File: src/rtl/eeprom_reader.sv
// ----------------------------------------------------------------------------
// eeprom_reader
//   Sequential reader for the board's parallel 8Kx8 EEPROM. It waits a
//   power-up delay after reset, then waits for a start pulse. For each byte it
//   drives the address and raises OE for a fixed access time. It samples the
//   data bus while OE is still high, then presents the byte on a valid/ready
//   handshake. WR is never asserted.
//
// Build option:
//   EEPROM_READER_CHECKSUM_EN  When defined, checksum accumulates the bytes
//                              the consumer accepts (8-bit wrap). When
//                              undefined, checksum is tied to 8'h00. The port
//                              list is the same in both builds.
//
// Parameters:
//   MEM_SIZE       bytes read per run (1..8192)
//   START_ADDR     first EEPROM address (13 bits)
//   SETTLE_COUNT   cycles OE is held high before data is sampled (>=1)
//   POWERUP_COUNT  cycles after reset release before start is accepted (>=1)
//
// Ports:
//   clk        in   system clock, posedge
//   reset      in   asynchronous active-low reset
//   start      in   1-cycle pulse, begins a run (accepted in IDLE/DONE only)
//   address    out  EEPROM address pins (13)
//   data       in   EEPROM data pins (8)
//   OE         out  output enable, active-high, high only in ACCESS
//   WR         out  write strobe, constant 0
//   out_data   out  byte read (8)
//   out_addr   out  EEPROM address of out_data (13)
//   out_valid  out  out_data/out_addr valid
//   out_ready  in   consumer accepts when out_valid && out_ready
//   busy       out  high in SETUP/ACCESS/PRESENT
//   done       out  high in DONE, held until next start
//   checksum   out  sum of accepted bytes mod 256 (see build option)
// ----------------------------------------------------------------------------
module eeprom_reader #(
  parameter int          MEM_SIZE      = 64,
  parameter logic [12:0] START_ADDR    = 13'd0,
  parameter int          SETTLE_COUNT  = 5000,
  parameter int          POWERUP_COUNT = 5000000
) (
  input  logic        clk,
  input  logic        reset,
  input  logic        start,
  output logic [12:0] address,
  input  logic [7:0]  data,
  output logic        OE,
  output logic        WR,
  output logic [7:0]  out_data,
  output logic [12:0] out_addr,
  output logic        out_valid,
  input  logic        out_ready,
  output logic        busy,
  output logic        done,
  output logic [7:0]  checksum
);

  // One counter serves both the power-up delay and the access time, so it
  // is sized for the larger of the two.
  localparam int CNT_MAX = (POWERUP_COUNT > SETTLE_COUNT) ? POWERUP_COUNT : SETTLE_COUNT;
  localparam int CNT_W   = $clog2(CNT_MAX + 1);
  localparam int IDX_W   = (MEM_SIZE > 1) ? $clog2(MEM_SIZE) : 1;

  localparam logic [CNT_W-1:0] PWR_LAST    = CNT_W'(POWERUP_COUNT - 1);
  localparam logic [CNT_W-1:0] SETTLE_LAST = CNT_W'(SETTLE_COUNT - 1);
  localparam logic [IDX_W-1:0] IDX_LAST    = IDX_W'(MEM_SIZE - 1);

  typedef enum logic [2:0] {
    S_POWERUP,
    S_IDLE,
    S_SETUP,
    S_ACCESS,
    S_PRESENT,
    S_DONE
  } state_t;

  state_t           state;
  state_t           state_nxt;
  logic [CNT_W-1:0] counter;
  logic [IDX_W-1:0] idx;
  logic             accept;
  logic             run_start;
  logic             sample;

  // Next-state and decoded outputs
  always_comb begin
    state_nxt = state;
    accept    = 1'b0;
    run_start = 1'b0;
    sample    = 1'b0;
    OE        = 1'b0;
    WR        = 1'b0;
    busy      = 1'b0;
    done      = 1'b0;
    case (state)
      S_POWERUP: begin
        // start is deliberately not latched here
        if (counter == PWR_LAST) state_nxt = S_IDLE;
      end
      S_IDLE: begin
        if (start) begin
          run_start = 1'b1;
          state_nxt = S_SETUP;
        end
      end
      S_DONE: begin
        done = 1'b1;
        if (start) begin
          run_start = 1'b1;
          state_nxt = S_SETUP;
        end
      end
      S_SETUP: begin
        busy      = 1'b1;
        state_nxt = S_ACCESS;
      end
      S_ACCESS: begin
        busy = 1'b1;
        OE   = 1'b1;
        if (counter == SETTLE_LAST) begin
          sample    = 1'b1;
          state_nxt = S_PRESENT;
        end
      end
      S_PRESENT: begin
        busy = 1'b1;
        if (out_valid && out_ready) begin
          accept    = 1'b1;
          state_nxt = (idx == IDX_LAST) ? S_DONE : S_SETUP;
        end
      end
      default: state_nxt = S_POWERUP;
    endcase
  end

  always_ff @(posedge clk or negedge reset) begin
    if (!reset) state <= S_POWERUP;
    else        state <= state_nxt;
  end

  // Datapath registers. The reset clears everything, so an aborted run
  // never leaves a partial byte on the output.
  always_ff @(posedge clk or negedge reset) begin
    if (!reset) begin
      counter   <= '0;
      idx       <= '0;
      address   <= 13'd0;
      out_data  <= 8'd0;
      out_addr  <= 13'd0;
      out_valid <= 1'b0;
    end else begin
      case (state)
        S_POWERUP: counter <= (counter == PWR_LAST) ? '0 : counter + CNT_W'(1);
        S_SETUP:   counter <= '0;
        S_ACCESS:  counter <= counter + CNT_W'(1);
        default:   counter <= counter;
      endcase

      if (run_start) begin
        idx     <= '0;
        address <= START_ADDR;
      end

      // Data is captured on the edge that ends the last OE-high cycle, so
      // the EEPROM is still driving the bus.
      if (sample) begin
        out_data  <= data;
        out_addr  <= address;
        out_valid <= 1'b1;
      end

      if (accept) begin
        out_valid <= 1'b0;
        if (idx != IDX_LAST) begin
          idx     <= idx + IDX_W'(1);
          address <= address + 13'd1;  // 13-bit wrap: 8191 -> 0
        end
      end
    end
  end

`ifdef EEPROM_READER_CHECKSUM_EN
  always_ff @(posedge clk or negedge reset) begin
    if (!reset)         checksum <= 8'h00;
    else if (run_start) checksum <= 8'h00;
    else if (accept)    checksum <= checksum + out_data;
  end
`else
  assign checksum = 8'h00;
`endif

endmodule

File: config.mk
export PLATFORM = ihp-sg13g2
export DESIGN_NAME = eeprom_reader
export DESIGN_NICKNAME = d
export VERILOG_FILES = /design/src/rtl/eeprom_reader.sv
export SDC_FILE = /design/constraint.sdc
export NUM_CORES = 1
export LEC_CHECK = 0
export BUFFER_PORTS_ARGS = -buffer_cell sg13g2_buf_1
export CAP_MARGIN = 25
export CORE_MARGIN = 20
export CORE_UTILIZATION = 42
export DETAILED_ROUTE_END_ITERATION = 7
export MAX_ROUTING_LAYER = Metal4
export PLACE_DENSITY = 0.61
export SYNTH_ARGS = -nofsm -noshare
export SYNTH_HDL_FRONTEND = slang
export SYNTH_SLANG_ARGS = --single-unit
File: constraint.sdc
create_clock -name clk -period 3.4 [get_ports clk]
set_input_delay 0.17 -clock clk [delete_from_list [all_inputs] [get_ports clk]]
set_output_delay 0.17 -clock clk [all_outputs]
set_load 0.02 [all_outputs]
Word-level counts from Yosys, hierarchy flattened
Cells that the tools add are included.
W data, S select, Z words.
{"block": "word_totals", "reg_bits": 67, "input_bits": 12, "out_inout_bits": 47, "word_cells": 55}
{"block": "classes", "add_sub_neg": 3, "n_eq_ne": 13, "n_mux": 25, "n_reduce_logical": 7}
{"op": "$pmux W23 S3", "count": 1}
{"op": "$mux W13", "count": 3}
{"op": "$add A23 B1 Y23 const B", "count": 1}
{"op": "$eq A23 B13 Y1 const B", "count": 1}
{"op": "$eq A23 B23 Y1 const B", "count": 1}
{"op": "$mux W23", "count": 1}
{"op": "$mux W6", "count": 3}
{"op": "$mux W3", "count": 5}
{"op": "$pmux W3 S5", "count": 1}
{"op": "$add A13 B1 Y13 const B", "count": 1}
{"op": "$mux W1", "count": 11}
{"op": "$add A6 B1 Y6 const B", "count": 1}
{"op": "$eq A3 B2 Y1 const B", "count": 2}
{"op": "$eq A3 B3 Y1 const B", "count": 2}
{"op": "$eq A6 B6 Y1 const B", "count": 1}
{"op": "$ne A2 B2 Y1 const B", "count": 3}
{"op": "$ne A6 B6 Y1 const B", "count": 1}
{"op": "$reduce_and A4 Y1", "count": 1}
{"op": "$eq A3 B1 Y1 const B", "count": 1}
{"op": "$logic_not A3 Y1", "count": 1}
{"op": "$reduce_bool A3 Y1", "count": 1}
{"op": "$reduce_or A3 Y1", "count": 1}
{"op": "$ne A2 B1 Y1 const B", "count": 1}
{"op": "$reduce_bool A2 Y1", "count": 1}
{"op": "other kinds (2)", "count": 2}

Depth between registers and ports, before layout
Gate-level depths: netlist of run 1.
{"block": "logic_depth", "depth_word": 6, "mapped_depth": 7}

Least setup slack after synthesis of run 1
OpenSTA, ideal clock, no wires.
{"block": "synth_path", "path_kind": "register -> register", "start": "reg counter[0]", "end": "reg counter[21]", "setup_time_ns": 0.119, "t_arrival_ns": 1.156, "setup_slack_ns": 2.125, "stages_incl_launch_ff": 6, "synth_period_minus_slack_ns": 1.275, "path_cell_list": "dfrbpq_1 -> nand3_1 -> nor4_2 -> nand4_1 -> a21o_1 -> a21o_1"}
{"block": "synth_via", "elab_chain_cells": 3, "word_cells_on_any_way": 4}
{"element": "start, declared", "line": "80", "source": "logic [CNT_W-1:0] counter;"}
{"element": "start signal, assigned", "line": "154", "source": "S_POWERUP: counter <= (counter == PWR_LAST) ? '0 : counter + CNT_W'(1);"}
{"element": "start signal, assigned", "line": "156", "source": "S_ACCESS: counter <= counter + CNT_W'(1);"}
{"element": "start signal, assigned", "line": "157", "source": "default: counter <= counter;"}
{"element": "$add A23 B1 Y23 or $eq A23 B23 Y1 (tied branches)", "line": "154, 156"}
{"element": "$mux W23", "line": "154"}
{"element": "$pmux W23 S3 (*)", "line": "153", "source": "case (state)"}
Mark *: on every way between the ends. The rest lies on a longest branch, timed or not.
A chain may end at the register's enable or synchronous reset.

Worst setup path in the final report of run 1
{"block": "layout_path", "start": "reg counter[0]", "end": "reg out_addr[7]"}
{"block": "layout_via", "elab_chain_cells": 3}
{"element": "$eq A23 B13 Y1", "line": "121", "source": "if (counter == SETTLE_LAST) begin"}
{"element": "$mux W1", "line": "121"}
{"element": "$mux W1", "line": "96", "source": "case (state)"}
{"element": "end signal, assigned", "line": "169", "source": "out_addr <= address;"}
{"element": "end, declared", "line": "51", "source": "output logic [12:0] out_addr,"}
Every way passes these cells.

==> run summary, run 1 <==
STATUS
--------------------------------------------------------------------------------------
Result of the run                                                         complete, but fails checks
Violations in the final reports                                           max-fanout violations

CELLS AND AREA
--------------------------------------------------------------------------------------
Layout fillers                                                                     827
Fraction of final layout cells with drive strength greater than 1                4.93%
Final Net Count                                                                    427
Final core utilization                                                           49.4%
Layout-stage area growth over the synthesis result                               13.8%
Most common cell after layout, fill and taps aside                               buf_1
Multi-input gate area                                                     0.00252 mm^2
Sequential cell area                                                      0.00328 mm^2
Top library cells by usage in the layout, fill and taps aside             buf_1, dfrbpq_1, nor2_1
Number of inserted diodes                                                            0

YOSYS
--------------------------------------------------------------------------------------
Number of synthesis warnings                                                         1
Number of instances in the synthesized netlist                                     342
Cell type with the largest total area after synthesis                         dfrbpq_1
Synthesized cell area                                                     0.00610 mm^2
Area share of the largest cell type after synthesis                              53.8%
Unique cell type count in the Yosys netlist                                         31
Top post-synthesis cells by area                                          dfrbpq_1, mux2_1, nor2_1
Average footprint of a synthesized cell                                      17.8 um^2
Portion of the post-synthesis area used by sequential elements                   53.8%
Number of register bits inferred by synthesis                                       67

ROUTING
--------------------------------------------------------------------------------------
Vias                                                                              2613
Total wire length after detailed routing                                       11.3 mm
Routed wire per std cell                                                       26.6 um
Post-detailed-route DRC marker count                                                 0
Vias per std cell                                                                 6.13
Number of nets with antenna violations after routing                                 0
First-pass DRT Iterations                                                            4
Number of DRC violations after detailed-routing iteration 0                        160

GLOBAL ROUTING
--------------------------------------------------------------------------------------
First-pass GRT wire length                                                     18.1 mm
Maximum number of pins on one net before global-route repair                        17
Leftover overflow at the end of global routing                                       0
Number of global-route vias before repair                                         2847
Initial antenna violation count                                                      0
Total routing usage reported by global routing                                   8.60%

PLACEMENT
--------------------------------------------------------------------------------------
Placer Congestion                                                                0.608
Hpwl dp                                                                        8.63 mm
I/O Buffers                                                                         49
Pre-CTS setup slack                                                            1.79 ns

CLOCK TREE
--------------------------------------------------------------------------------------
CTS hold repair buffers                                                              0
Clock sink count                                                                    67
Cts bufs inserted                                                                   17
Clock Path Buffers                                                                   2
H-tree depth                                                                         4
Library cell used as clock root buffer                                           buf_4
CTS clk-pin slew, worst paths                                                  0.03 ns
Gates resized, CTS repair                                                            0
Setup Fix Bufs, Post-CTS                                                             0
TritonCTS clock tree                                                              done
Clock insertion delay at the later pin of the skew report                      0.34 ns

STA
--------------------------------------------------------------------------------------
Crit path time final                                                           1.59 ns
Maximum frequency from static timing analysis                                  627 MHz
Smallest setup slack after layout                                              1.81 ns
Tcrit/Tclk final                                                                 46.9%
Transition time at the pin with the least slew margin                         0.477 ns
Worst Clk Skew                                                              0.00785 ns
Final Hold Fails                                                                     0
Pins over their fanout limit                                                         1
Relative max-transition margin                                                   81.0%
Number of failing setup endpoints in the final timing report                         0
Setup TNS                                                                         0 ns
Total count of max-transition violations in the final report                         0
RSZ-0062 raised after global routing                                             false
Tightest hold margin                                                         0.0194 ns

WORST SETUP PATH
--------------------------------------------------------------------------------------
FF-to-FF Start                                                              counter[0]
Ordered list of cells on the worst path                                   nand3_1 > nor4_2 > nand2_2 > buf_1 > mux2_1
Endpoint class of the critical path                                           register
Buffers and inverters on the worst path                                              1
Library cell contributing the largest single delay on the critical path         nor4_2
Largest fanout on the critical path                                                  8
Max incr delay on CP                                                           0.32 ns
Critical Setup Path Class                                                 register to register
Slack of the worst reg-to-reg path                                             1.81 ns
Endpoint of the lowest-slack register-to-register path                     out_addr[7]
Delay-heaviest family, CP                                                 simple AND/OR/NAND/NOR gates
Arrival time at the worst endpoint                                             1.81 ns
Reg2Reg Depth                                                                        5
Critical Path Start Type                                                      register
Required @ worst endpoint                                                      3.62 ns

FLOORPLAN
--------------------------------------------------------------------------------------
Core Region                                                                0.0141 mm^2
Die span in x                                                                   161 um
Effective utilization at floorplan                                               43.4%
Top-level I/O count                                                                 59
Area enclosed by the die boundary                                          0.0258 mm^2
Die Y-Extent                                                                    161 um
FP Rows                                                                             31
Number of well taps                                                                  0

MIN PATH
--------------------------------------------------------------------------------------
Depth of the worst hold-timing path                                                  2
Tightest Hold Check Type                                                  input port to register
Source of the worst hold timing path                                           data[7]
Hold Path Sink                                                             out_data[7]

POWER
--------------------------------------------------------------------------------------
Static leakage                                                                  475 nW
Total power density per cell area                                          240 mW/mm^2
VDD IR max                                                                     6090 uV

JOB
--------------------------------------------------------------------------------------
Count of maximum capacitance violations                                              0

==> worst max path at each step <==
| stage | startpoint | cells after the start | to | slack [ns] |
|---|---|---|---|---|
| 3_3_place_gp | counter[0] | 5 | out_addr[11] | 1.87 |
| 3_5_place_dp | counter[0] | 5 | out_addr[6] | 1.79 |
| 6_report | counter[0] | 5 | out_addr[7] | 1.81 |
| 4_1_cts | counter[0] | 5 | out_addr[8] | 1.78 |
| 5_1_grt | counter[6] | 6 | out_addr[7] | 1.66 |
| 2_1_floorplan | counter[0] | 5 | counter[21] | 2.12 |
==> registers in the layout, indices dropped and copies added (netlist names) <==
name / count
address: 13
counter: 23
idx: 6
out_addr: 13
out_data: 8
out_valid: 1
state: 3
==> per-stage QoR <==
step                      instance area, um^2  power [mW]  instances
after detailed placement                 6480        1.08        396
after global routing                     6940        1.71        426
after global placement                   6480        1.08        396
after floorplan                          6160        1.06        350
after CTS                                6940        1.68        426
final                                    6940        1.66        426
==> power by group <==
group          internal (mW)  switching [mW]
registers               1.05               0
clock network          0.366           0.232
logic                0.00398          0.0164
==> Yosys cell counts (all sizes together) <==
cell / number
dfrbpq: 67
nor2: 38
mux2: 27
buf: 23
o21ai: 22
inv: 20
nand2: 20
nand4: 19
nand3: 16
xor2: 15
a21oi: 11
nor3: 10
nor4: 10
and2: 6
xnor2: 6
a21o: 5
and3: 5
and4: 5
nand2b: 4
a22oi: 3
or2: 3
nor2b: 2
or4: 2
nand3b: 1
or3: 1
tielo: 1
==> layer usage <==
layer	wire length, um	share of wire, %	vias up	GRT usage, %
Metal1	-	-	1384	-
Metal3	5300	47	25	10.1
Metal4	90	0.79	0	0
Metal5	0	0	-	-
Metal2	5930	52	1204	15.2
==> kinds of logic after synthesis <==
| logic type | Yosys count | share of synthesized area [%] |
|---|---|---|
| other | 1 | 0.119 |
| AOI/OAI and AO/OA | 41 | 6.48 |
| buffers and inverters | 43 | 4.76 |
| DFF | 67 | 53.8 |
| muxes | 27 | 8.03 |
| xor gates and xnor gates | 21 | 5.00 |
| and+or+nand+nor | 142 | 21.8 |
==> cell type report <==
class / count / share of cell area, %
clock buffers: 17 / 5.65
clock inverters: 13 / 1.02
inverters: 20 / 1.57
multi-input cells: 231 / 36.3
flip-flops and latches: 67 / 47.3
tie cells: 9 / 0.941
repair buffers: 69 / 7.22
==> worst register-to-register path, delay by kind of cell (launching register included) <==
kind	cells	stage delay, ns
multiplexers	1	0.17
AND/OR/NAND/NOR	3	0.86
flip-flops	1	0.23
buffers and inverters	1	0.22
(Power assumes the default switching activity.)
==> inputs of run 2 (changes only) <==
Settings changed: ABC_AREA set to 1, PLACE_DENSITY 0.61 to 0.62.
Clock period 3.4 ns to 1.5 ns, I/O delays scaled along.
==> run summary, run 2 <==
WORST SETUP PATH
--------------------------------------------------------------------------------
Critical Path End                                                    counter[21]
Endpoint of the lowest-slack register-to-register path               counter[21]
Required @ worst endpoint                                                1.72 ns   -1.90 ns
Critical Setup Path Class                                           register to register
Endpoint class of the critical path                                     register
Reg2Reg Depth                                                                 12   +7
Arrival time at the worst endpoint                                       1.68 ns   -0.13 ns
Largest fanout on the critical path                                            4   -4
Crit. Startpoint                                                      counter[1]
Slack of the worst reg-to-reg path                                       0.04 ns   -1.77 ns
FF-to-FF Start                                                        counter[1]
Critical Path Start Type                                                register

GLOBAL ROUTING
--------------------------------------------------------------------------------
First-pass GRT wire length                                               17.7 mm   -2.3%
Leftover overflow at the end of global routing                                 0   unchanged
Number of global-route vias before repair                                   2917   +2.5%
Maximum number of pins on one net before global-route repair                  17   unchanged
Initial antenna violation count                                                0   unchanged
Total routing usage reported by global routing                             8.67%   +0.073 points

FLOORPLAN
--------------------------------------------------------------------------------
Core Region                                                          0.0133 mm^2   -5.2%
Area enclosed by the die boundary                                    0.0249 mm^2   -3.2%
Effective utilization at floorplan                                         43.8%   +0.43 points
FP Rows                                                                       30   -3.2%
Number of well taps                                                            0   unchanged
Top-level I/O count                                                           59   unchanged
Die span in x                                                             158 um   -1.6%
Die Y-Extent                                                              158 um   -1.6%

STA
--------------------------------------------------------------------------------
Tcrit/Tclk final                                                           97.3%   +50 points
Pins over their fanout limit                                                   1   unchanged
Number of failing setup endpoints in the final timing report                   0   unchanged
Final Hold Fails                                                               0   unchanged
Relative max-transition margin                                             90.3%   +9.3 points
Crit path time final                                                     1.46 ns   -0.134 ns
Maximum frequency from static timing analysis                            685 MHz   +9.2%
Total count of max-transition violations in the final report                   0   unchanged
Worst Clk Skew                                                        0.00726 ns   -0.000585 ns
Setup TNS                                                                   0 ns   unchanged
RSZ-0062 raised after global routing                                        true
Transition time at the pin with the least slew margin                   0.243 ns   -0.234 ns

YOSYS
--------------------------------------------------------------------------------
Average footprint of a synthesized cell                                15.9 um^2   -11%
Top post-synthesis cells by area                                    dfrbpq_1, nand2_1, o21ai_1
Cell type with the largest total area after synthesis                   dfrbpq_1
Synthesized cell area                                               0.00584 mm^2   -4.2%
Dominant register cell in the synthesized netlist                       dfrbpq_1
Portion of the post-synthesis area used by sequential elements             56.2%   +2.4 points
Number of instances in the synthesized netlist                               368   +7.6%
Area share of the largest cell type after synthesis                        56.2%   +2.4 points
Unique cell type count in the Yosys netlist                                   24   -23%
Top cells by instance count after synthesis                         dfrbpq_1, inv_1, nand2_1
Cell with the most instances after synthesis                            dfrbpq_1
Number of register bits inferred by synthesis                                 67   unchanged
Number of synthesis warnings                                                   1   unchanged

ROUTING
--------------------------------------------------------------------------------
Post-detailed-route DRC marker count                                           0   unchanged
Routed wire per std cell                                                 21.7 um   -18%
Vias per std cell                                                           5.61   -8.5%
Sum of Metal3 wire segment lengths after detailed routing                5.50 mm   +3.7%
Metal4 wire length                                                        199 um   +120%
Number of nets with antenna violations after routing                           0   unchanged
Total wire length after detailed routing                                 11.1 mm   -1.9%
Routed length on Metal2                                                  5.41 mm   -8.8%
First-pass DRT Iterations                                                      4   unchanged
Vias                                                                        2874   +10%
Number of DRC violations after detailed-routing iteration 0                  113   -29%

CLOCK TREE
--------------------------------------------------------------------------------
Clock Path Buffers                                                             2   unchanged
CTS clk-pin slew, worst paths                                            0.03 ns   about the same
Library cell used as clock root buffer                                     buf_4
H-tree depth                                                                   4   unchanged
Cts bufs inserted                                                             17   unchanged
TritonCTS clock tree                                                        done
Clock sink count                                                              67   unchanged
Clock insertion delay at the later pin of the skew report                0.33 ns   about the same

PLACEMENT
--------------------------------------------------------------------------------
Instance area at placement                                          0.00658 mm^2   +1.5%
Placer Congestion                                                          0.638   +4.9%
Cells after DPL                                                              462   +17%
Hpwl dp                                                                  8.53 mm   -1.2%
I/O Buffers                                                                   49   unchanged

POWER
--------------------------------------------------------------------------------
VDD IR max                                                               7120 uV   +17%
Static leakage                                                            413 nW   -13%
Total power density per cell area                                    527 mW/mm^2   +120%

STATUS
--------------------------------------------------------------------------------
Result of the run                                                   complete, but fails checks
Violations in the final reports                                     max-fanout violations

JOB
--------------------------------------------------------------------------------
Count of maximum capacitance violations                                        0   unchanged

CELLS AND AREA
--------------------------------------------------------------------------------
Most common cell after layout, fill and taps aside                         buf_1
Final Instance Area                                                 0.00730 mm^2   +5.2%
Register with the highest flop count                                     counter
Non-filler cells in the finished layout                                      512   +20%
Top library cells by usage in the layout, fill and taps aside       buf_1, inv_1, dfrbpq_1
Max FFs per register                                                          23   unchanged
Largest registers                                                   counter (23), address (13), out_addr (13)
Final Net Count                                                              511   +20%
Final core utilization                                                     54.7%   +5.4 points
Layout-stage area growth over the synthesis result                         24.9%
Fraction of final layout cells with drive strength greater than 1          9.57%   +4.6 points
Number of inserted diodes                                                      0   unchanged

MIN PATH
--------------------------------------------------------------------------------
Tightest Hold Check Type                                            input port to register
Depth of the worst hold-timing path                                            4   +2

-- run 2: cell types whose count changed in the layout (fill, tap and decap cells not counted), sizes merged, moves of 14 or more --
cell / change
o21ai: +14
mux2: -15
inv: +39
xor2: -15
buf: +43
nand2: +28
-- run 2: routing by layer --
metal,vias up,share of wire [%],track usage [%]
Metal4,0,1.8,0
Metal2,1282,49,14.2
Metal3,55,49,11.1
Metal5,-,0,-
Metal1,1537,-,-
-- run 2: repair_timing --
| action | 4_1_cts | 5_1_grt |
|---|---|---|
| gates cloned | 0 | 0 |
| setup buffers | 1 | 9 |
| pin swaps | 1 | 11 |
| setup endpoints to repair | 1 | 15 |
| hold buffers | 8 | 0 |
| hold endpoints to repair | 8 | 0 |
| resized for setup | 0 | 8 |
-- run 2: worst min path at each step --
| stage | startpoint | to | slack [ns] |
|---|---|---|---|
| final | start | state[0] | 0.02 |
| after CTS | start | state[0] | 0.008 |
| after global routing | start | state[0] | 0.007 |
| after floorplan | reset | address[0] | 0.17 |
| after detailed placement | data[1] | out_data[1] | 0.27 |
| after global placement | out_addr[9] | out_addr[9] | 0.28 |
-- run 2: critical path, stage by stage (launching register included) --
cell	delay (ns)
dfrbpq_2	0.19
nand2_2	0.06
nor2b_2	0.06
nand3_1	0.12
nor3_2	0.12
nand4_1	0.15
nor3_2	0.11
nand3_1	0.13
nor3_2	0.15
buf_1	0.11
nand2_1	0.05
nand2_1	0.04
o21ai_1	0.05
-- run 2: area by class of cell --
cell class / instances / area [um^2]
tie: 9 / 65.3
inverter: 59 / 325
multi-input combinational: 227 / 2160
timing repair buffer: 118 / 983
clock buffer: 19 / 406
fill: 749 / 6040
clock inverter: 13 / 70.8
sequential: 67 / 3290
-- run 2: power by group --
group	internal [mW]	switching, mW
registers	2.40	0.00432
logic	0.0311	0.0520
clock network	0.844	0.517
-- run 2: cells by family after synthesis --
group / share of synthesized area, %
AND/OR/NAND/NOR: 22.4
buffers and inverters: 7.24
flip-flops: 56.2
AO/OA/AOI/OAI: 10.4
multiplexers: 3.73
other: 0.124
-- run 2: per-stage QoR --
step / total power, mW / hold slack, ns / setup slack (ns)
6_report: 3.85 / 0.0223 / 0.0403
5_1_grt: 3.96 / 0.00651 / -0.0654
4_1_cts: 3.88 / 0.00847 / 0.0300
3_5_place_dp: 2.50 / 0.274 / 0.00631
3_3_place_gp: 2.50 / 0.276 / 0.0766
2_1_floorplan: 2.46 / 0.172 / -0.0870
==> inputs of run 3 (changes only) <==
Settings changed: REMOVE_ABC_BUFFERS set to 1.
==> run summary, run 3 (synthesis results as in run 2) <==
POWER
--------------------------------------------------------------------------------------
VDD IR max                                                                     8150 uV   +14%
Total power density per cell area                                          516 mW/mm^2   -2.2%
Static leakage                                                                  404 nW   -2.2%

CLOCK TREE
--------------------------------------------------------------------------------------
Cts bufs inserted                                                                   17   unchanged
Clock Path Buffers                                                                   2   unchanged
H-tree depth                                                                         4   unchanged
Clock sink count                                                                    67   unchanged
TritonCTS clock tree                                                              done
CTS clk-pin slew, worst paths                                                  0.03 ns   about the same
Clock insertion delay at the later pin of the skew report                      0.33 ns   about the same
Library cell used as clock root buffer                                           buf_4

STA
--------------------------------------------------------------------------------------
Setup TNS                                                                   -0.0103 ns   -0.0103 ns
Pins over their fanout limit                                                         1   unchanged
Final Hold Fails                                                                     0   unchanged
Smallest setup slack after layout                                           -0.0103 ns   -0.0506 ns
Tcrit/Tclk final                                                                  101%   +3.4 points
Maximum frequency from static timing analysis                                  662 MHz   -3.4%
Total count of max-transition violations in the final report                         0   unchanged
Number of failing setup endpoints in the final timing report                         1   +1
RSZ-0062 raised after global routing                                              true
Relative max-transition margin                                                   90.8%   +0.44 points
Crit path time final                                                           1.51 ns   +0.0506 ns
Transition time at the pin with the least slew margin                         0.232 ns   -0.0112 ns
Worst Clk Skew                                                              0.00357 ns   -0.00369 ns

WORST SETUP PATH
--------------------------------------------------------------------------------------
Required @ worst endpoint                                                      1.71 ns   about the same
Buffers and inverters on the worst path                                              6   +5
Endpoint class of the critical path                                           register
Arrival time at the worst endpoint                                             1.72 ns   +0.04 ns
Cell with the most instances on the worst path                                   buf_1
Max incr delay on CP                                                           0.19 ns   about the same
Crit. Startpoint                                                              state[2]
Delay-heaviest family, CP                                                 simple AND/OR/NAND/NOR gates
Ordered list of cells on the worst path                                   inv_2 > nor3_2 > nand2b_2 > nor2_2 > nand2_2 > nor2_2 > nand3_1 > nor3_2 > nand3_1 > buf_2 > buf_1 > buf_1 > buf_1 > buf_1 > a21oi_1
Library cell contributing the largest single delay on the critical path       dfrbpq_1
FF-to-FF Start                                                                state[2]
Largest fanout on the critical path                                                  2   -2
Critical Setup Path Class                                                 register to register
Slack of the worst reg-to-reg path                                            -0.01 ns   -0.05 ns
Critical Path Start Type                                                      register

ROUTING
--------------------------------------------------------------------------------------
Total wire length after detailed routing                                       11.3 mm   +2.0%
Post-detailed-route DRC marker count                                                 0   unchanged
Vias                                                                              2880   +0.21%
Number of nets with antenna violations after routing                                 0   unchanged
Routed wire per std cell                                                       21.9 um   +0.99%
Vias per std cell                                                                 5.57   -0.76%
Number of DRC violations after detailed-routing iteration 0                        137   +21%
First-pass DRT Iterations                                                            4   unchanged

FLOORPLAN
--------------------------------------------------------------------------------------
Die span in x                                                                   158 um   unchanged
Effective utilization at floorplan                                               43.8%   unchanged
Top-level I/O count                                                                 59   unchanged
Area enclosed by the die boundary                                          0.0249 mm^2   unchanged
Die Y-Extent                                                                    158 um   unchanged
FP Rows                                                                             30   unchanged
Core Region                                                                0.0133 mm^2   unchanged
Number of well taps                                                                  0   unchanged

CELLS AND AREA
--------------------------------------------------------------------------------------
Largest registers                                                         counter (23), address (13), out_addr (13)
Sequential cell area                                                      0.00329 mm^2   unchanged
Final Net Count                                                                    518   +1.4%
Layout fillers                                                                     755   +0.80%
Number of inserted diodes                                                            0   unchanged
Multi-input gate area                                                     0.00224 mm^2   +3.6%
Fraction of final layout cells with drive strength greater than 1                13.5%   +4.0 points
Register with the highest flop count                                           counter
Top library cells by usage in the layout, fill and taps aside             buf_1, inv_1, dfrbpq_1
Most common cell after layout, fill and taps aside                               buf_1
Layout-stage area growth over the synthesis result                               27.6%
Max FFs per register                                                                23   unchanged

PLACEMENT
--------------------------------------------------------------------------------------
I/O Buffers                                                                         49   unchanged
Pre-CTS setup slack                                                         -0.0232 ns   -0.0295 ns
Hpwl dp                                                                        8.58 mm   +0.58%
Placer Congestion                                                                0.609   -4.5%

GLOBAL ROUTING
--------------------------------------------------------------------------------------
Total routing usage reported by global routing                                   9.01%   +0.34 points
Maximum number of pins on one net before global-route repair                        17   unchanged
First-pass GRT wire length                                                     18.3 mm   +3.3%
Initial antenna violation count                                                      0   unchanged
Leftover overflow at the end of global routing                                       0   unchanged
Number of global-route vias before repair                                         3060   +4.9%

JOB
--------------------------------------------------------------------------------------
Count of maximum capacitance violations                                              0   unchanged

MIN PATH
--------------------------------------------------------------------------------------
Tightest Hold Check Type                                                  input port to register
Source of the worst hold timing path                                             start

STATUS
--------------------------------------------------------------------------------------
Violations in the final reports                                           max-fanout violations, negative setup slack
Result of the run                                                         complete, but fails checks

run 3: cell types whose count changed in the layout (fill, tap and decap cells not counted), sizes merged:
cell,change
buf,+5
run 3: timing repair:
action / in CTS / in global routing
pin swaps: 0 / 10
resized for setup: 0 / 33
hold endpoints to repair: 8 / 0
setup endpoints to repair: 2 / 18
hold buffers: 8 / 0
setup buffers: 2 / 14
run 3: worst min-delay path, cell delays in order:
cell and delay (ns):
buf_1 0.05, inv_1 0.05, a21oi_2 0.08, o21ai_1 0.05
run 3: worst paths after layout:
kind                           endpoint  cells after the start
min                            state[0]                      4
max reg2reg                  address[8]                     15
max in group asynchronous    address[3]                      3
max                          address[8]                     15
min in group asynchronous  out_addr[11]                      1
min reg2reg                 out_addr[6]                      2
run 3: where the power goes:
| part | switching, mW | internal (mW) |
|---|---|---|
| Clock | 0.523 | 0.829 |
| Combinational | 0.0531 | 0.0347 |
| Sequential | 0.00462 | 2.40 |
| Total | 0.581 | 3.26 |
run 3: per-stage QoR:
step	power (mW)	hold WS, ns	cells	instance area, um^2	utilization, %
global placement	2.50	0.273	463	6600	49.5
floorplan	2.45	0.172	362	5800	-
CTS	3.88	0.000531	503	7200	54.0
finish	3.84	0.0121	517	7450	55.9
detailed placement	2.50	0.270	463	6600	49.5
global route	3.96	0.00465	517	7450	55.9
run 3: routing by layer:
metal / routed length (um) / vias to the layer above / global-route usage, %
Metal1: - / 1545 / -
Metal2: 5770 / 1294 / 15.4
Metal3: 5280 / 41 / 11.0
Metal4: 273 / 0 / 0
Metal5: 0 / - / -
run 3: layout make-up:
| class | count | area share (%) |
|---|---|---|
| clock inverter | 13 | 0.949 |
| clock buffer | 17 | 5.26 |
| sequential | 67 | 44.1 |
| tie | 9 | 0.876 |
| inverter | 59 | 4.41 |
| timing repair buffer | 125 | 14.4 |
| multi-input combinational | 227 | 30.0 |
